[config.mk]
export PLATFORM = asap7
export DESIGN_NAME = transform_scheduler_flat
export DESIGN_NICKNAME = d
export VERILOG_FILES = /design/src/rtl/transform_scheduler_if.sv /design/src/rtl/transform_scheduler.sv /design/src/flat_wrapper.sv
export SDC_FILE = /design/constraint.sdc
export NUM_CORES = 1
export LEC_CHECK = 0
export ABC_AREA = 1
export BUFFER_PORTS_ARGS = -buffer_cell BUFx2_ASAP7_75t_R
export CAP_MARGIN = 10
export CORE_MARGIN = 1
export CORE_UTILIZATION = 40
export CORNER = TC
export CTS_CLUSTER_DIAMETER = 30
export DETAILED_ROUTE_END_ITERATION = 8
export GPL_ROUTABILITY_DRIVEN = 0
export PLACE_DENSITY = 0.65
export SLEW_MARGIN = 5
export SYNTH_ARGS = -nofsm -noshare
export SYNTH_HDL_FRONTEND = slang
export SYNTH_SLANG_ARGS = --single-unit
[constraint.sdc]
# times in ps, capacitances in fF
create_clock -name clk -period 715 [get_ports clk]
set_input_delay 143 -clock clk [delete_from_list [all_inputs] [get_ports clk]]
set_output_delay 143 -clock clk [all_outputs]
set_load 5 [all_outputs]
[src/rtl/transform_scheduler_if.sv]
// Command and transformed-triangle stream channels of the transform scheduler.
// The slave modport is the scheduler's own view; master is the surrounding front end and Transform.
interface transform_scheduler_if #(
    parameter int unsigned ADDR_W = 12,
    parameter int unsigned TRI_W  = 32,
    parameter int unsigned XF_W   = 32
);
    logic [ADDR_W-1:0]     cmd_s_base;
    logic [ADDR_W-1:0]     cmd_s_count;
    logic [XF_W-1:0]       cmd_s_transform;
    logic                  cmd_s_model_last;
    logic                  cmd_s_valid;
    logic                  cmd_s_ready;

    logic [TRI_W+XF_W-1:0] triangle_tf_m_data;
    logic [1:0]            triangle_tf_m_metadata;  // {triangle_last, model_last}
    logic                  triangle_tf_m_valid;
    logic                  triangle_tf_m_ready;

    modport slave (
        input  cmd_s_base, cmd_s_count, cmd_s_transform, cmd_s_model_last, cmd_s_valid,
        output cmd_s_ready,
        output triangle_tf_m_data, triangle_tf_m_metadata, triangle_tf_m_valid,
        input  triangle_tf_m_ready
    );

    modport master (
        output cmd_s_base, cmd_s_count, cmd_s_transform, cmd_s_model_last, cmd_s_valid,
        input  cmd_s_ready,
        input  triangle_tf_m_data, triangle_tf_m_metadata, triangle_tf_m_valid,
        output triangle_tf_m_ready
    );
endinterface

[src/rtl/transform_scheduler.sv]
// Fetches one model's triangles from the triangle RAM and streams them, paired with the
// model transform, to Transform; read issue is credit-limited by the FWFT read-data FIFO.
module transform_scheduler #(
    parameter int unsigned ADDR_W     = 12,
    parameter int unsigned MEM_LAT    = 2,
    parameter int unsigned FIFO_DEPTH = 4,
    parameter int unsigned TRI_W      = 32,
    parameter int unsigned XF_W       = 32
) (
    input  logic              clk,
    input  logic              rst,
    transform_scheduler_if.slave bus,
    output logic              mem_rd_en,
    output logic [ADDR_W-1:0] mem_rd_addr,
    input  logic [TRI_W-1:0]  mem_rd_data,
    output logic              busy,
    output logic              err_empty_cmd
);
    typedef enum logic [1:0] {StIdle, StFetch, StDrain} state_e;

    localparam int unsigned PtrW = (FIFO_DEPTH > 1) ? $clog2(FIFO_DEPTH) : 1;
    localparam int unsigned CntW = $clog2(FIFO_DEPTH + MEM_LAT + 1);
    localparam logic [PtrW-1:0] PtrMax = PtrW'(FIFO_DEPTH - 1);
    localparam logic [CntW-1:0] Depth  = CntW'(FIFO_DEPTH);

    state_e              state_q, state_d;
    logic [ADDR_W-1:0]   base_q, base_d, count_q, count_d, idx_q, idx_d;
    logic [XF_W-1:0]     xf_q, xf_d;
    logic                model_last_q, model_last_d;
    logic [MEM_LAT-1:0]  tag_v_q, tag_v_d, tag_l_q, tag_l_d;
    logic [PtrW-1:0]     wr_ptr_q, wr_ptr_d, rd_ptr_q, rd_ptr_d;
    logic [CntW-1:0]     cnt_q, cnt_d, outst_q, outst_d;
    logic                err_q, err_d;
    logic [TRI_W:0]      fifo_q [FIFO_DEPTH];

    logic                accept, issue, push, pop, is_last, fifo_empty;
    logic [TRI_W:0]      head;

    assign fifo_empty = (cnt_q == '0);
    assign head       = fifo_q[rd_ptr_q];
    assign push       = tag_v_q[MEM_LAT-1];
    assign pop        = bus.triangle_tf_m_valid && bus.triangle_tf_m_ready;
    assign is_last    = (idx_q == count_q - ADDR_W'(1));

    always_comb begin
        state_d         = state_q;
        base_d          = base_q;
        count_d         = count_q;
        idx_d           = idx_q;
        xf_d            = xf_q;
        model_last_d    = model_last_q;
        err_d           = 1'b0;
        issue           = 1'b0;
        bus.cmd_s_ready = (state_q == StIdle) && !rst;
        accept          = bus.cmd_s_ready && bus.cmd_s_valid;
        unique case (state_q)
            StIdle: begin
                if (accept) begin
                    if (bus.cmd_s_count == '0) begin
                        err_d = 1'b1;
                    end else begin
                        base_d       = bus.cmd_s_base;
                        count_d      = bus.cmd_s_count;
                        xf_d         = bus.cmd_s_transform;
                        model_last_d = bus.cmd_s_model_last;
                        idx_d        = '0;
                        state_d      = StFetch;
                    end
                end
            end
            StFetch: begin
                // A beat popped this cycle frees its credit immediately.
                issue = !rst && ((outst_q + cnt_q - CntW'(pop)) < Depth);
                if (issue) begin
                    idx_d = idx_q + ADDR_W'(1);
                    if (is_last) state_d = StDrain;
                end
            end
            StDrain: begin
                if (outst_q == '0 && (cnt_q - CntW'(pop)) == '0) state_d = StIdle;
            end
            default: state_d = StIdle;
        endcase
    end

    always_comb begin
        tag_v_d[0] = issue;
        tag_l_d[0] = issue && is_last;
        for (int i = 1; i < MEM_LAT; i++) begin
            tag_v_d[i] = tag_v_q[i-1];
            tag_l_d[i] = tag_l_q[i-1];
        end
        outst_d  = outst_q + CntW'(issue) - CntW'(push);
        cnt_d    = cnt_q + CntW'(push) - CntW'(pop);
        wr_ptr_d = wr_ptr_q;
        rd_ptr_d = rd_ptr_q;
        if (push) wr_ptr_d = (wr_ptr_q == PtrMax) ? '0 : wr_ptr_q + PtrW'(1);
        if (pop)  rd_ptr_d = (rd_ptr_q == PtrMax) ? '0 : rd_ptr_q + PtrW'(1);
    end

    always_comb begin
        bus.triangle_tf_m_valid    = !fifo_empty && !rst;
        bus.triangle_tf_m_data     = '0;
        bus.triangle_tf_m_metadata = '0;
        if (bus.triangle_tf_m_valid) begin
            bus.triangle_tf_m_data     = {head[TRI_W:1], xf_q};
            bus.triangle_tf_m_metadata = {head[0], head[0] && model_last_q};
        end
    end

    assign mem_rd_en     = issue;
    assign mem_rd_addr   = base_q + idx_q;
    assign busy          = (state_q != StIdle);
    assign err_empty_cmd = err_q;

    always_ff @(posedge clk) begin
        if (rst) begin
            state_q      <= StIdle;
            base_q       <= '0;
            count_q      <= '0;
            idx_q        <= '0;
            xf_q         <= '0;
            model_last_q <= 1'b0;
            tag_v_q      <= '0;
            tag_l_q      <= '0;
            wr_ptr_q     <= '0;
            rd_ptr_q     <= '0;
            cnt_q        <= '0;
            outst_q      <= '0;
            err_q        <= 1'b0;
        end else begin
            state_q      <= state_d;
            base_q       <= base_d;
            count_q      <= count_d;
            idx_q        <= idx_d;
            xf_q         <= xf_d;
            model_last_q <= model_last_d;
            tag_v_q      <= tag_v_d;
            tag_l_q      <= tag_l_d;
            wr_ptr_q     <= wr_ptr_d;
            rd_ptr_q     <= rd_ptr_d;
            cnt_q        <= cnt_d;
            outst_q      <= outst_d;
            err_q        <= err_d;
        end
    end

    always_ff @(posedge clk) begin
        if (!rst && push) fifo_q[wr_ptr_q] <= {mem_rd_data, tag_l_q[MEM_LAT-1]};
        if (!rst) assert (!(push && !pop && cnt_q == Depth));
    end
endmodule

[src/flat_wrapper.sv]
// flat-port wrapper written by rule: the top's interface ports become plain ports
module transform_scheduler_flat 
#(
    parameter int unsigned ADDR_W     = 12,
    parameter int unsigned MEM_LAT    = 2,
    parameter int unsigned FIFO_DEPTH = 4,
    parameter int unsigned TRI_W      = 32,
    parameter int unsigned XF_W       = 32
)
  (clk, rst, mem_rd_en, mem_rd_addr, mem_rd_data, busy, err_empty_cmd, bus_cmd_s_base, bus_cmd_s_count, bus_cmd_s_transform, bus_cmd_s_model_last, bus_cmd_s_valid, bus_cmd_s_ready, bus_triangle_tf_m_data, bus_triangle_tf_m_metadata, bus_triangle_tf_m_valid, bus_triangle_tf_m_ready);
  transform_scheduler_if #(.ADDR_W(ADDR_W), .TRI_W(TRI_W), .XF_W(XF_W)) bus_i ();
  input  logic clk;
  input  logic rst;
  output logic mem_rd_en;
  output logic [ADDR_W-1:0] mem_rd_addr;
  input  logic [TRI_W-1:0] mem_rd_data;
  output logic busy;
  output logic err_empty_cmd;
  input wire logic [$bits(bus_i.cmd_s_base)-1:0] bus_cmd_s_base;
  input wire logic [$bits(bus_i.cmd_s_count)-1:0] bus_cmd_s_count;
  input wire logic [$bits(bus_i.cmd_s_transform)-1:0] bus_cmd_s_transform;
  input wire logic [$bits(bus_i.cmd_s_model_last)-1:0] bus_cmd_s_model_last;
  input wire logic [$bits(bus_i.cmd_s_valid)-1:0] bus_cmd_s_valid;
  output wire logic [$bits(bus_i.cmd_s_ready)-1:0] bus_cmd_s_ready;
  output wire logic [$bits(bus_i.triangle_tf_m_data)-1:0] bus_triangle_tf_m_data;
  output wire logic [$bits(bus_i.triangle_tf_m_metadata)-1:0] bus_triangle_tf_m_metadata;
  output wire logic [$bits(bus_i.triangle_tf_m_valid)-1:0] bus_triangle_tf_m_valid;
  input wire logic [$bits(bus_i.triangle_tf_m_ready)-1:0] bus_triangle_tf_m_ready;
  assign bus_i.cmd_s_base = bus_cmd_s_base;
  assign bus_i.cmd_s_count = bus_cmd_s_count;
  assign bus_i.cmd_s_transform = bus_cmd_s_transform;
  assign bus_i.cmd_s_model_last = bus_cmd_s_model_last;
  assign bus_i.cmd_s_valid = bus_cmd_s_valid;
  assign bus_cmd_s_ready = bus_i.cmd_s_ready;
  assign bus_triangle_tf_m_data = bus_i.triangle_tf_m_data;
  assign bus_triangle_tf_m_metadata = bus_i.triangle_tf_m_metadata;
  assign bus_triangle_tf_m_valid = bus_i.triangle_tf_m_valid;
  assign bus_i.triangle_tf_m_ready = bus_triangle_tf_m_ready;
  transform_scheduler #(.ADDR_W(ADDR_W), .MEM_LAT(MEM_LAT), .FIFO_DEPTH(FIFO_DEPTH), .TRI_W(TRI_W), .XF_W(XF_W)) u_core (.clk(clk), .rst(rst), .bus(bus_i), .mem_rd_en(mem_rd_en), .mem_rd_addr(mem_rd_addr), .mem_rd_data(mem_rd_data), .busy(busy), .err_empty_cmd(err_empty_cmd));
endmodule
[asap7_excerpts/config.mk]
# Some lines of asap7/config.mk
# The design's config.mk overrides what is set with ?=.
export DONT_USE_CELLS          = *x1p*_ASAP7* *xp*_ASAP7*
export DONT_USE_CELLS          += SDF* ICG*
export MIN_ROUTING_LAYER       ?= M2
export MIN_CLK_ROUTING_LAYER   ?= M4
export MAX_ROUTING_LAYER       ?= M7
[asap7_excerpts/tech.lef]
# Some lines of asap7/lef/asap7_tech_1x_201209.lef
LAYER M1
  TYPE ROUTING ;
  DIRECTION VERTICAL ;
  PITCH 0.036 ;
  WIDTH 0.018 ;
END M1
LAYER M2
  TYPE ROUTING ;
  DIRECTION HORIZONTAL ;
  WIDTH 0.018 ;
  PITCH 0.045 0.036 ;
END M2
LAYER M3
  TYPE ROUTING ;
  DIRECTION VERTICAL ;
  PITCH 0.036 ;
  WIDTH 0.018 ;
END M3
LAYER M4
  TYPE ROUTING ;
  DIRECTION HORIZONTAL ;
  PITCH 0.048 ;
  WIDTH 0.024 ;
END M4
LAYER M5
  TYPE ROUTING ;
  DIRECTION VERTICAL ;
  PITCH 0.048 ;
  WIDTH 0.024 ;
END M5
LAYER M6
  TYPE ROUTING ;
  DIRECTION HORIZONTAL ;
  PITCH 0.064 ;
  WIDTH 0.032 ;
END M6
LAYER M7
  TYPE ROUTING ;
  DIRECTION VERTICAL ;
  PITCH 0.064 ;
  WIDTH 0.032 ;
  TYPE ROUTING ;
  DIRECTION VERTICAL ;
END M7
# Some lines of asap7/lef/asap7sc7p5t_28_R_1x_220121a.lef
SITE asap7sc7p5t
  CLASS CORE ;
  SIZE 0.054 BY 0.270 ;
END asap7sc7p5t
[asap7_excerpts/setRC.tcl]
# Some lines of asap7/setRC.tcl
# kohm/um and fF/um, for estimates until the routed wires are extracted.
set_layer_rc -layer M2 -resistance 4.62311E-02 -capacitance 1.84542E-01
set_layer_rc -layer M3 -resistance 3.63251E-02 -capacitance 1.53955E-01
set_layer_rc -layer M4 -resistance 2.03083E-02 -capacitance 1.89434E-01
set_layer_rc -layer M5 -resistance 1.93005E-02 -capacitance 1.71593E-01
set_layer_rc -layer M6 -resistance 1.18619E-02 -capacitance 1.76146E-01
set_layer_rc -layer M7 -resistance 1.25311E-02 -capacitance 1.47030E-01
set_wire_rc -signal -resistance 3.23151E-02 -capacitance 1.73323E-01
set_wire_rc -clock -resistance 5.13971E-02 -capacitance 1.44549E-01
[asap7_excerpts/cells.lib]
/* An excerpt, not the whole library; the values are those that the flow read. It holds, for a
   selection of cell families, the type with the most total area after synthesis (run 1). It also
   covers part of the worst setup path after layout (run 1). Some of that path's arcs have their
   delay table, with only the index points near the path's slews and loads. Where several tables fit
   an arc's edges, the slowest sets its delay; tables that set no delay on this path are left out.
   All files have the units and conditions of the first. Other cells, attributes and tables are
   omitted. */
/* asap7/lib/NLDM/asap7sc7p5t_AO_RVT_TT_nldm_211120.lib.gz */
library (asap7sc7p5t_AO_RVT_TT_nldm_211120) {
  delay_model : table_lookup;
  capacitive_load_unit (1,ff);
  leakage_power_unit : "1pW";
  time_unit : "1ps";
  voltage_unit : "1V";
  input_threshold_pct_fall : 50;
  input_threshold_pct_rise : 50;
  nom_temperature : 25;
  nom_voltage : 0.7;
  output_threshold_pct_fall : 50;
  output_threshold_pct_rise : 50;
  slew_lower_threshold_pct_fall : 10;
  slew_lower_threshold_pct_rise : 10;
  slew_upper_threshold_pct_fall : 90;
  slew_upper_threshold_pct_rise : 90;
  operating_conditions (PVT_0P7V_25C) {
    process : 1;
    temperature : 25;
    voltage : 0.7;
  }
  cell (AO21x1_ASAP7_75t_R) {
    area : 0.08748;
    leakage_power () {
      value : 121.333;
    }
    pin (Y) {
      direction : output;
      function : "(A1 * A2) + (B)";
      max_capacitance : 46.08;
    }
    pin (A1) {
      direction : input;
      capacitance : 0.556025;
      rise_capacitance : 0.556025;
      fall_capacitance : 0.547479;
    }
    pin (A2) {
      direction : input;
      capacitance : 0.57002;
      rise_capacitance : 0.57002;
      fall_capacitance : 0.56961;
    }
    pin (B) {
      direction : input;
      capacitance : 0.570737;
      rise_capacitance : 0.56451;
      fall_capacitance : 0.570737;
    }
  }
}
/* asap7/lib/NLDM/asap7sc7p5t_INVBUF_RVT_TT_nldm_220122.lib.gz */
library (asap7sc7p5t_INVBUF_RVT_TT_nldm_211120) {
  lu_table_template (delay_template_7x7_x1) {
    variable_1 : input_net_transition;
    variable_2 : total_output_net_capacitance;
  }
  cell (BUFx2_ASAP7_75t_R) {
    area : 0.0729;
    leakage_power () {
      value : 136.426;
    }
    pin (Y) {
      direction : output;
      function : "A";
      max_capacitance : 92.16;
      timing () {
        related_pin : "A";
        timing_sense : positive_unate;
        timing_type : combinational;
        cell_rise (delay_template_7x7_x1) {
          index_1 ("5, 10");
          index_2 ("1.44, 2.88, 5.76");
          values ( \
            "17.1391, 20.4947, 26.5415", \
            "18.9382, 22.2233, 28.3809" \
          );
        }
      }
    }
    pin (A) {
      direction : input;
      capacitance : 0.534279;
      rise_capacitance : 0.534279;
      fall_capacitance : 0.53423;
    }
  }
}
/* asap7/lib/NLDM/asap7sc7p5t_OA_RVT_TT_nldm_211120.lib.gz */
library (asap7sc7p5t_OA_RVT_TT_nldm_211120) {
  lu_table_template (delay_template_7x7_x1) {
    variable_1 : input_net_transition;
    variable_2 : total_output_net_capacitance;
  }
  cell (OA211x2_ASAP7_75t_R) {
    area : 0.11664;
    pin (Y) {
      direction : output;
      function : "(A1 * B * C) + (A2 * B * C)";
      max_capacitance : 92.16;
      timing () {
        related_pin : "A2";
        timing_sense : positive_unate;
        timing_type : combinational;
        cell_rise (delay_template_7x7_x1) {
          index_1 ("20, 40, 80");
          index_2 ("1.44, 2.88");
          values ( \
            "29.9906, 34.1595", \
            "35.6082, 39.7212", \
            "43.3734, 47.622" \
          );
        }
      }
    }
    pin (A1) {
      direction : input;
      capacitance : 0.488092;
      rise_capacitance : 0.483123;
      fall_capacitance : 0.488092;
    }
    pin (A2) {
      direction : input;
      capacitance : 0.516908;
      rise_capacitance : 0.516651;
      fall_capacitance : 0.516908;
    }
    pin (B) {
      direction : input;
      capacitance : 0.393812;
      rise_capacitance : 0.393812;
      fall_capacitance : 0.387549;
    }
    pin (C) {
      direction : input;
      capacitance : 0.404454;
      rise_capacitance : 0.404454;
      fall_capacitance : 0.395856;
    }
  }
}
/* asap7/lib/NLDM/asap7sc7p5t_SEQ_RVT_TT_nldm_220123.lib */
library (asap7sc7p5t_SEQ_RVT_TT_nldm_220123) {
  cell (DFFHQNx1_ASAP7_75t_R) {
    area : 0.2916;
    leakage_power () {
      value : 229.737;
    }
    pin (QN) {
      direction : output;
      function : "IQN";
      max_capacitance : 46.08;
    }
    pin (CLK) {
      direction : input;
      capacitance : 0.474736;
      rise_capacitance : 0.474467;
      fall_capacitance : 0.474736;
    }
    pin (D) {
      direction : input;
      capacitance : 0.558822;
      rise_capacitance : 0.558822;
      fall_capacitance : 0.555706;
    }
    ff (IQN,IQNN) {
      clocked_on : "CLK";
      next_state : "!D";
    }
  }
}
/* asap7/lib/NLDM/asap7sc7p5t_SIMPLE_RVT_TT_nldm_211120.lib.gz */
library (asap7sc7p5t_SIMPLE_RVT_TT_nldm_211120) {
  lu_table_template (delay_template_7x7_x1) {
    variable_1 : input_net_transition;
    variable_2 : total_output_net_capacitance;
  }
  cell (FAx1_ASAP7_75t_R) {
    area : 0.20412;
    pin (CON) {
      direction : output;
      function : "(!A * !B) + (!A * !CI) + (!B * !CI)";
      max_capacitance : 46.08;
      timing () {
        related_pin : "CI";
        timing_sense : negative_unate;
        timing_type : combinational;
        when : "(!A * B)";
        cell_rise (delay_template_7x7_x1) {
          index_1 ("20, 40");
          index_2 ("0.72, 1.44, 2.88");
          values ( \
            "23.0903, 28.9828, 40.3977", \
            "29.4827, 35.5839, 47.0042" \
          );
        }
      }
    }
    pin (SN) {
      direction : output;
      function : "(A * B * !CI) + (A * !B * CI) + (!A * B * CI) + (!A * !B * !CI)";
      max_capacitance : 46.08;
    }
    pin (A) {
      direction : input;
      capacitance : 1.82696;
      rise_capacitance : 1.82329;
      fall_capacitance : 1.82696;
    }
    pin (B) {
      direction : input;
      capacitance : 1.99671;
      rise_capacitance : 1.99586;
      fall_capacitance : 1.99671;
    }
    pin (CI) {
      direction : input;
      capacitance : 1.49446;
      rise_capacitance : 1.4923;
      fall_capacitance : 1.49446;
    }
  }
  cell (NAND2x1_ASAP7_75t_R) {
    area : 0.08748;
    leakage_power () {
      value : 91.2355;
    }
    pin (Y) {
      direction : output;
      function : "(!A) + (!B)";
      max_capacitance : 46.08;
    }
    pin (A) {
      direction : input;
      capacitance : 0.990183;
      rise_capacitance : 0.990183;
      fall_capacitance : 0.953971;
    }
    pin (B) {
      direction : input;
      capacitance : 0.990331;
      rise_capacitance : 0.988843;
      fall_capacitance : 0.990331;
    }
  }
  cell (NOR2x1_ASAP7_75t_R) {
    area : 0.08748;
    leakage_power () {
      value : 82.0628;
    }
    pin (Y) {
      direction : output;
      function : "(!A * !B)";
      max_capacitance : 46.08;
      timing () {
        related_pin : "A";
        timing_sense : negative_unate;
        timing_type : combinational;
        cell_fall (delay_template_7x7_x1) {
          index_1 ("20, 40, 80, 160");
          index_2 ("1.44, 2.88");
          values ( \
            "16.4268, 21.2972", \
            "21.9899, 28.065", \
            "29.4085, 37.7984", \
            "39.8485, 51.2644" \
          );
        }
      }
    }
    pin (A) {
      direction : input;
      capacitance : 1.00136;
      rise_capacitance : 0.963743;
      fall_capacitance : 1.00136;
    }
    pin (B) {
      direction : input;
      capacitance : 1.01718;
      rise_capacitance : 1.01718;
      fall_capacitance : 1.01471;
    }
  }
}
# Cells and area after synthesis (run 1), for the excerpt's cell types
# synth_cell_usage
cell_type	n	area_um2
DFFHQNx1	220	64.152
AO21x1	275	24.057
NOR2x1	202	17.671
NAND2x1	77	6.736
BUFx2	74	5.395
OA211x2	43	5.016
FAx1	6	1.225
other types (26)	274	28.781
total	1171	153.032

# Cell delays on the worst setup path of the routed design (run 1)
# Loads are pin plus wire capacitance. Wire resistance can move a delay away from a plain table lookup.
# layout_path_start
path_type	register -> output
launch_clk_at_ps	103.8
# layout_path_arcs
cell_type	arc	edges	input_wire_delay_ps	input_slew_ps	load_fF	cell_delay_ps	t_out_ps
DFFHQNx2	CLK->QN	rise->rise	0.0	15.6	7.30	75.9	179.7
NOR2x1	A->Y	rise->fall	0.7	49.3	1.87	25.6	206.0
FAx1	A->CON	fall->rise	0.1	26.6	1.81	34.4	240.5
AO22x1	B2->Y	rise->rise	0.1	51.5	1.15	34.4	275.0
OAI22x1	A1->Y	rise->fall	0.1	16.9	1.59	15.6	290.7
FAx1	CI->CON	fall->rise	0.2	23.3	0.74	24.3	315.1
INVx1	A->Y	rise->fall	0.1	36.3	2.85	23.2	338.4
FAx1	CI->CON	fall->rise	0.2	27.3	1.71	33.5	372.1
OA211x2	A2->Y	rise->rise	0.0	53.4	0.74	36.2	408.2
AO21x1	B->Y	rise->rise	0.1	12.0	2.18	22.1	430.4
NOR2x1	B->Y	rise->fall	0.2	24.4	0.73	12.5	443.1
OR3x1	A->Y	fall->fall	0.1	12.0	0.67	27.1	470.3
OA21x2	B->Y	fall->fall	0.1	11.5	1.01	18.4	488.7
XOR2x2	A->Y	fall->rise	0.1	10.5	0.64	31.8	520.6
BUFx2	A->Y	rise->rise	0.1	9.2	5.10	26.4	547.0
# layout_capture
arrival_ps	547.5
required_ps	572.0
slack_ps	24.5

==> qor.yml, run 1 <==
drt:
  drt_first_iter_violations: 213
  drc_errors: 0
  wl_per_cell_microns: 2.13
  routedLengthm2_mm: 1.34
  num_vias: 10200
  viasPerCell: 6.95
  wl_m3_mm: 1.31
  routed-wl-m4_microns: 336
  wl_mm: 3.13
  dr.pass1.iters: 4
  final_antenna_net_count: 0
job:
  cap_violations: 0
logic_synthesis:
  yosys_warnings: 1
  ys.flop_type: "DFFHQNx1"
  synthMostInstantiatedCell: "AO21x1"
  netlist_instances: 1171
  avgSynthCellArea_sq_um: 0.131
  synth-async-reset-ratio: 0
  syn_area_sq_um: 153
  netlist.area_leader.share: 0.419
  netlist_top_cells_area: "DFFHQNx1 (42%), AO21x1 (16%), NOR2x1 (12%)"
  synthDistinctLibCells: 33
  synth_top_area_cell: "DFFHQNx1"
  synth-seq-area-share: 0.419
  synth_common_cells: "AO21x1 (275), DFFHQNx1 (220), NOR2x1 (202)"
  ys_seq_elements: 220
  syn_nets: 1270
timing:
  tightest_slew_ps: 251
  finalSetupViolations: 0
  hold_violations: 0
  grt_setup_unrepaired: "false"
  maxSlewViolCount: 0
  clock_skew_ps: 9.56
  final.setup.tns_ps: 0
  post-route-period-util: 0.966
  period_needed_ps: 691
  fmax_ghz: 1.45
  max_slew_margin: 0.217
setup_path:
  path_max_fanout: 7
  crit_arrival_ps: 548
  reg2reg_depth: 8
  crit_path_end_kind: "primary output"
  required_ps: 572
  reg2reg_to: "u_core.xf_q[7]"
  crit_type: "reg2out"
  crit_path_start_kind: "flop"
  reg2reg_slack_ps: 314
  r2r_start: "u_core.state_q[0]"
die:
  ios: 176
  dieArea_sq_um: 465
  die_y_microns: 21.6
  num_rows: 72
  core_area_sq_um: 379
  initial_core_util: 0.404
  die_w_microns: 21.6
power_and_ir_drop:
  power.density_nw_per_um2: 6670
  seqPwrFrac: 0.421
  p_leak_nw: 153
  switching_share: 0.325
  clock_power_share: 0.255
  switchingPower_mw: 0.372
  p_int_mw: 0.774
  total_power_mw: 1.15
  vdd_ir_drop_max_mv: 1.88
  power_frac_comb: 0.323
hold_path:
  min_path_cells: 1
  hp-class: "reg2reg"
  hold_end: "u_core.tag_l_q[1]"
  holdCritStartpoint: "u_core.tag_l_q[0]"
grt:
  grt_util_all_layers: 0.0814
  grt_start_max_net_pins: 76
  grt_pass1_vias: 9684
  grt_overflow: 0
  grt_pass1_wl_mm: 4.91
cells_and_area:
  num_antenna_cells: 0
  multiInputGateArea_sq_um: 79.9
  seqCellArea_sq_um: 64.2
  fillers: 1943
  area.growth.synth_to_final_pct: 12.3
  drive_above_1_share: 0.284
  nNetsFinal: 1408
cts:
  htreeDepth: 1
  cts_tree: "built"
  clock-sinks: 220
  cts_root_buf: "BUFx4"
  hold_buffers: 0
  clk_latency_ps: 103
  numCtsBuffers: 27
  clock_path_buffers: 3
  clkTransAtPathRegs_ps: 16
run_status:
  status: "complete, no violations"
placement:
  portBuffers: 175
  dp_hpwl_mm: 2.04
## power by group through the flow
stage | clock network (mW) | logic (mW) | registers (mW)
floorplan | 0 | 0.315 | 0.491
global placement | 0 | 0.372 | 0.494
detailed placement | 0 | 0.373 | 0.495
CTS | 0.298 | 0.375 | 0.483
global route | 0.312 | 0.390 | 0.486
finish | 0.293 | 0.371 | 0.483
## area by class of cell
class | instances | share of cell area
multi-input combinational | 809 | 0.465
sequential | 220 | 0.373
timing repair buffer | 188 | 0.0825
clock buffer | 44 | 0.0367
tap | 144 | 0.0244
inverter | 63 | 0.0170
clock inverter | 2 | 0.000848
## worst max-delay path: stages, from the launching register on
cell and delay (ps):
DFFHQNx2 76, NOR2x1 26, FAx1 34, AO22x1 34, OAI22x1 16, FAx1 24
INVx1 23, FAx1 34, OA211x2 36, AO21x1 22, NOR2x1 13, OR3x1 27
OA21x2 18, XOR2x2 32, BUFx2 26
## how the worst max path moves through the flow
stage | startpoint | cells after the start | slack [ps] | to
2_1_floorplan | u_core.idx_q[0] | 14 | 158 | mem_rd_addr[10]
3_3_place_gp | u_core.idx_q[0] | 14 | 114 | mem_rd_addr[10]
3_5_place_dp | u_core.idx_q[0] | 14 | 113 | mem_rd_addr[10]
4_1_cts | u_core.idx_q[0] | 14 | 0.4 | mem_rd_addr[10]
5_1_grt | u_core.idx_q[0] | 14 | 4 | mem_rd_addr[10]
6_report | u_core.idx_q[0] | 14 | 24 | mem_rd_addr[10]
## sequential cells by signal, indices dropped and copies added (netlist names), 3 cells and up, named ones only
| name | cells |
|---|---|
| u_core.base_q | 12 |
| u_core.cnt_q | 3 |
| u_core.count_q | 12 |
| u_core.fifo_q | 132 |
| u_core.idx_q | 12 |
| u_core.outst_q | 3 |
| u_core.xf_q | 32 |
## stage by stage
stage	util	setup slack [ps]	cells	hold WS [ps]	cell area, sq um
2_1_floorplan	-	158	1171	48.9	153
3_3_place_gp	0.436	114	1423	49.2	165
3_5_place_dp	0.436	113	1423	49.3	165
4_1_cts	0.453	0.401	1469	46.9	172
5_1_grt	0.453	4.31	1470	47.5	172
6_report	0.453	24.5	1470	46.7	172
## layout by cell type, fill, tap and decap left out, types with 27 or more instances in the layout
cell / count
BUFx2: 185
DFFHQNx1: 218
OA21x2: 44
INVx1: 58
NOR2x1: 202
AOI21x1: 54
XOR2x2: 27
NAND2x1: 77
AO21x1: 275
OA211x2: 43
## layer usage
metal,up-vias,part of all wire,GRT usage
M5,0,0.044,0.0265
M4,115,0.11,0.0357
M7,-,0,0
M2,5440,0.43,0.198
M1,4182,-,-
M3,474,0.42,0.142
M6,0,0,0
## repair_timing
item,in CTS,in global routing
setup buffers,0,1
resized for setup,0,1
endpoints found under the setup margin,0,1
hold endpoints to repair,0,0
## cell families (layout without fill, tap and decap cells)
| kind of cell | count (synthesis) | count (layout) | share of synthesized area |
|---|---|---|---|
| and+or+nand+nor | 334 | 334 | 0.202 |
| AOI/OAI and AO/OA | 435 | 435 | 0.277 |
| DFF | 220 | 220 | 0.419 |
| buffers and inverters | 142 | 297 | 0.0586 |
| xor gates and xnor gates | 34 | 34 | 0.0356 |
| adders and majority gates | 6 | 6 | 0.00800 |
Note: power is estimated with default switching activity, not from simulation.
==> run 2: changes to the inputs <==
GPL_TIMING_DRIVEN = 0   (was not set)
==> qor.yml, run 2 (synthesized netlist as in run 1, its figures left out) <==
cts:
  numCtsBuffers: 28
  clk_latency_ps: 104
  hold_buffers: 0
  clock-sinks: 220
  clkTransAtPathRegs_ps: 15
  cts_root_buf: "BUFx4"
  htreeDepth: 1
  clock_path_buffers: 3
  cts_tree: "built"
die:
  ios: 176
  initial_core_util: 0.404
  die_w_microns: 21.6
  core_area_sq_um: 379
  dieArea_sq_um: 465
  die_y_microns: 21.6
  num_rows: 72
grt:
  grt_overflow: 0
  grt_start_max_net_pins: 16
  grt_pass1_wl_mm: 5.28
  grt_util_all_layers: 0.0889
  grt_pass1_vias: 10100
cells_and_area:
  final_cell_mix: "AO21x1 (275), BUFx2 (261), DFFHQNx1 (220)"
  seqCellArea_sq_um: 64.2
  num_antenna_cells: 0
  nNetsFinal: 1477
  drive_above_1_share: 0.316
  layoutNonFillerInstCount: 1538
  multiInputGateArea_sq_um: 79.9
  top_regs: "u_core.fifo_q (132), u_core.xf_q (32)"
  largest_register_ffs: 132
  final_common_cell: "AO21x1"
  area.growth.synth_to_final_pct: 15.4
  fillers: 1919
  largest_register: "u_core.fifo_q"
timing:
  final.setup.tns_ps: 0
  grt_setup_unrepaired: "false"
  max_slew_margin: 0.771
  maxSlewViolCount: 0
  period_needed_ps: 689
  tightest_slew_ps: 73.4
  finalSetupViolations: 0
  hold_violations: 0
  fin_hold_ws_ps: 42.0
  post-route-period-util: 0.964
  clock_skew_ps: 8.97
  fin_ws_ps: 25.8
  fmax_ghz: 1.45
drt:
  wl_per_cell_microns: 2.23
  drc_errors: 0
  final_antenna_net_count: 0
  dr.pass1.iters: 4
  wl_m3_mm: 1.53
  wl_mm: 3.43
  drt_first_iter_violations: 196
  routed-wl-m4_microns: 404
  topRoutingLayerUsed: "M6"
  viasPerCell: 7.02
  num_vias: 10800
  routedLengthm2_mm: 1.37
setup_path:
  crit_arrival_ps: 546
  crit_path_end_kind: "primary output"
  required_ps: 572
  crit_path_start_kind: "flop"
  path_max_fanout: 7
  reg2reg_slack_ps: 318
  crit_type: "reg2out"
placement:
  post-place-cells: 1489
  dp_hpwl_mm: 2.51
  place_ws_ps: 115
  portBuffers: 174
run_status:
  status: "complete, no violations"
power_and_ir_drop:
  total_power_mw: 1.15
  p_leak_nw: 159
  power.density_nw_per_um2: 6500
  vdd_ir_drop_max_mv: 1.60
hold_path:
  hp-class: "reg2reg"
job:
  cap_violations: 0
-- run 2: cell types whose count changed in the layout (fill, tap and decap cells not counted), moves of 2 or more --
cell      change
BUFx2        +76
BUFx10        -5
BUFx3         -4
INVx3         -4
INVx1         +3
DFFHQNx1      +2
DFFHQNx2      -2
-- run 2: report_power, final --
group          internal, mW  switching [mW]
sequential            0.446          0.0359
clock                 0.153           0.130
combinational         0.172           0.210
-- run 2: critical path, stage by stage (launching register included) --
cell	delay [ps]
DFFHQNx1	50
BUFx3	29
NOR2x1	21
FAx1	35
AO22x1	35
OAI22x1	17
FAx1	24
INVx1	22
FAx1	33
OA211x2	36
AO21x1	23
NOR2x1	13
OR3x1	27
OA21x2	19
XOR2x2	32
BUFx2	26
-- run 2: final timing paths --
| check | startpoint | endpoint | depth (start not counted) |
|---|---|---|---|
| worst max-delay path | u_core.idx_q[0] | mem_rd_addr[10] | 15 |
| worst min-delay path | u_core.tag_l_q[0] | u_core.tag_l_q[1] | 1 |
| worst max register to register | u_core.cnt_q[1] | u_core.outst_q[1] | 10 |
| worst min register to register | u_core.tag_l_q[0] | u_core.tag_l_q[1] | 1 |
-- run 2: cell type report --
| cell class | instances | area share |
|---|---|---|
| Multi-Input combinational cell | 809 | 0.453 |
| Sequential cell | 220 | 0.363 |
| Tap cell | 144 | 0.0238 |
| Clock inverter | 1 | 0.00198 |
| Timing Repair Buffer | 177 | 0.0733 |
| Inverter | 63 | 0.0161 |
| Buffer | 79 | 0.0348 |
| Clock buffer | 45 | 0.0343 |
-- run 2: per-layer routing --
metal	track usage	vias up
M5	0.0230	2
M4	0.0362	129
M3	0.168	596
M7	0	-
M2	0.210	5755
M6	0	0
M1	-	4319
-- run 2: repair_timing --
action / in CTS / in global routing
endpoints found under the setup margin: 0 / 1
setup buffers: 0 / 3
resized for setup: 0 / 1
-- run 2: through the flow --
stage | utilization | area [sq um]
floorplan | - | 153
global placement | 0.448 | 170
detailed placement | 0.448 | 170
CTS | 0.465 | 176
global route | 0.466 | 177
finish | 0.466 | 177
==> run 3: changes to the inputs <==
ABC_AREA = not set   (was 1)
CORE_MARGIN = not set   (was 1)
CORE_UTILIZATION = 55   (was 40)
PLACE_DENSITY = 0.83   (was 0.65)
==> qor.yml, run 3 <==
drt:
  topRoutingLayerUsed: "M6"
  viasPerCell: 7.17
  wl_per_cell_microns: 2.07
  drt_first_iter_violations: 296
  drc_errors: 0
  final_antenna_net_count: 0
  dr.pass1.iters: 4
  routedLengthm2_mm: 1.20
  wl_mm: 3.17
  num_vias: 11000
  routed-wl-m4_microns: 477
  wl_m3_mm: 1.39
logic_synthesis:
  yosys_warnings: 1
  ys.flop_type: "DFFHQNx1"
  netlist_instances: 1185
  synth-async-reset-ratio: 0
  syn_area_sq_um: 154
  netlist.area_leader.share: 0.416
  synthDistinctLibCells: 37
  synth-seq-area-share: 0.416
  synthMostInstantiatedCell: "DFFHQNx1"
  avgSynthCellArea_sq_um: 0.130
  synth_top_area_cell: "DFFHQNx1"
  syn_nets: 1284
  ys_seq_elements: 220
  synth_common_cells: "DFFHQNx1 (220), NOR2x1 (174), AO21x1 (141)"
  netlist_top_cells_area: "DFFHQNx1 (42%), NOR2x1 (9.9%), OA211x2 (9.8%)"
cells_and_area:
  largest_register: "u_core.fifo_q"
  final_cell_mix: "BUFx2 (261), DFFHQNx1 (220), NOR2x1 (174)"
  area.growth.synth_to_final_pct: 14.8
  top_regs: "u_core.fifo_q (132), u_core.xf_q (32)"
  final_common_cell: "BUFx2"
  drive_above_1_share: 0.412
  num_antenna_cells: 0
  largest_register_ffs: 132
  nNetsFinal: 1493
hold_path:
  hp-class: "reg2reg"
timing:
  final.setup.tns_ps: 0
  max_slew_margin: 0.761
  finalSetupViolations: 0
  clock_skew_ps: 7.33
  tightest_slew_ps: 76.5
  post-route-period-util: 0.972
  grt_setup_unrepaired: "false"
  period_needed_ps: 695
  fin_ws_ps: 19.7
  maxSlewViolCount: 0
  hold_violations: 0
  fmax_ghz: 1.44
  fin_hold_ws_ps: 49.7
grt:
  grt_pass1_vias: 10200
  grt_start_max_net_pins: 13
  grt_util_all_layers: 0.109
  grt_pass1_wl_mm: 4.99
  grt_overflow: 0
die:
  ios: 176
  die_y_microns: 18.7
  die_w_microns: 18.7
  num_rows: 61
  core_area_sq_um: 275
  dieArea_sq_um: 351
  initial_core_util: 0.561
cts:
  clkTransAtPathRegs_ps: 16
  clk_latency_ps: 98
  clock-sinks: 220
  hold_buffers: 0
  cts_tree: "built"
  numCtsBuffers: 27
  cts_root_buf: "BUFx4"
  htreeDepth: 1
  clock_path_buffers: 3
setup_path:
  crit_path_end_kind: "primary output"
  cp_top_family: "adder cells"
  slowest_stage: "DFFHQNx1"
  path_cells: "INVx2 -> FAx1 -> MAJx2 -> MAJx2 -> INVx2 -> FAx1 -> MAJx2 -> MAJx2 -> MAJx2 -> MAJx2 -> MAJx2 -> MAJx2 -> XNOR2x2 -> BUFx4f"
  path_max_fanout: 5
  crit_path_start_kind: "flop"
  crit_arrival_ps: 552
  required_ps: 572
  crit_buf_inv: 3
  cp_common_cell: "MAJx2"
  crit_type: "reg2out"
  max_stage_delay_ps: 69
placement:
  dp_hpwl_mm: 2.30
  place_ws_ps: 80.4
  portBuffers: 175
power_and_ir_drop:
  power.density_nw_per_um2: 6260
  vdd_ir_drop_max_mv: 4.22
  p_leak_nw: 167
job:
  cap_violations: 0
run_status:
  status: "complete, no violations"
[run 3: cell count changes after synthesis, moves of 9 or more]
cell	before	now
AND2x2	9	20
AO21x1	275	141
AOI21x1	54	3
INVx1	61	98
MAJx2	0	12
NAND2x1	77	131
NAND3x1	10	0
NOR2x1	202	174
OA211x2	43	129
OR3x1	9	18
XNOR2x2	7	34
XOR2x2	27	13
[run 3: final cells by class]
| cell class | count | area, sq um |
|---|---|---|
| fillers | 1378 | 97.7 |
| inverters | 98 | 4.32 |
| clock inverters | 3 | 0.219 |
| well taps | 122 | 3.56 |
| clock buffers | 41 | 5.88 |
| plain buffers | 87 | 6.90 |
| multi-input cells | 779 | 78.8 |
| repair buffers | 181 | 13.3 |
| flip-flops and latches | 220 | 64.2 |
[run 3: worst paths after layout]
kind	from	end	slack [ps]	depth (start not counted)
max reg2reg	u_core.outst_q[1]	u_core.outst_q[2]	259	13
min reg2reg	u_core.tag_v_q[0]	u_core.tag_v_q[1]	50	1
max	u_core.idx_q[1]	mem_rd_addr[11]	20	14
min	u_core.tag_v_q[0]	u_core.tag_v_q[1]	50	1
[run 3: metal layers]
layer / vias up / global-route usage
M1: 4337 / -
M2: 5783 / 0.260
M3: 739 / 0.203
M4: 119 / 0.0508
M5: 4 / 0.0232
M6: 0 / 0
M7: - / 0
[run 3: power breakdown]
group / internal, mW / leakage [nW] / switching (mW)
combinational: 0.188 / 111 / 0.154
clock: 0.152 / 7.89 / 0.127
sequential: 0.447 / 48.2 / 0.0413
total: 0.787 / 167 / 0.322
[run 3: timing repair]
action / CTS / global route
setup buffers: 3 / 3
gates resized for setup: 2 / 3
pin swaps: 2 / 4
endpoints found under the setup margin: 2 / 2
[run 3: metrics by stage]
| stage | util | power, mW | cell area [sq um] | std cells |
|---|---|---|---|---|
| after floorplan | - | 0.781 | 154 | 1185 |
| after global placement | 0.621 | 0.837 | 171 | 1482 |
| after detailed placement | 0.621 | 0.840 | 171 | 1482 |
| after CTS | 0.644 | 1.11 | 177 | 1529 |
| after global routing | 0.644 | 1.14 | 177 | 1531 |
| final | 0.644 | 1.11 | 177 | 1531 |
[run 3: logic make-up (layout without fill, tap and decap cells)]
group	after synthesis	after routing	share of synthesized area
simple gates	385	385	0.223
xor+xnor	47	47	0.0489
fa+ha+maj	18	18	0.0181
compound gates	329	329	0.221
flops	220	220	0.416
buf+inv	186	410	0.0736
[run 3: worst register-to-register path, stage delays in order, from the launching register on]
cell      delay [ps]
DFFHQNx1          60
BUFx2             37
NAND2x1           19
XNOR2x2           35
AND4x2            35
OA21x2            28
AO21x1            18
BUFx2             31
XNOR2x2           41
AND2x2            21
FAx1              26
XNOR2x2           42
XNOR2x2           28
AND2x2            19
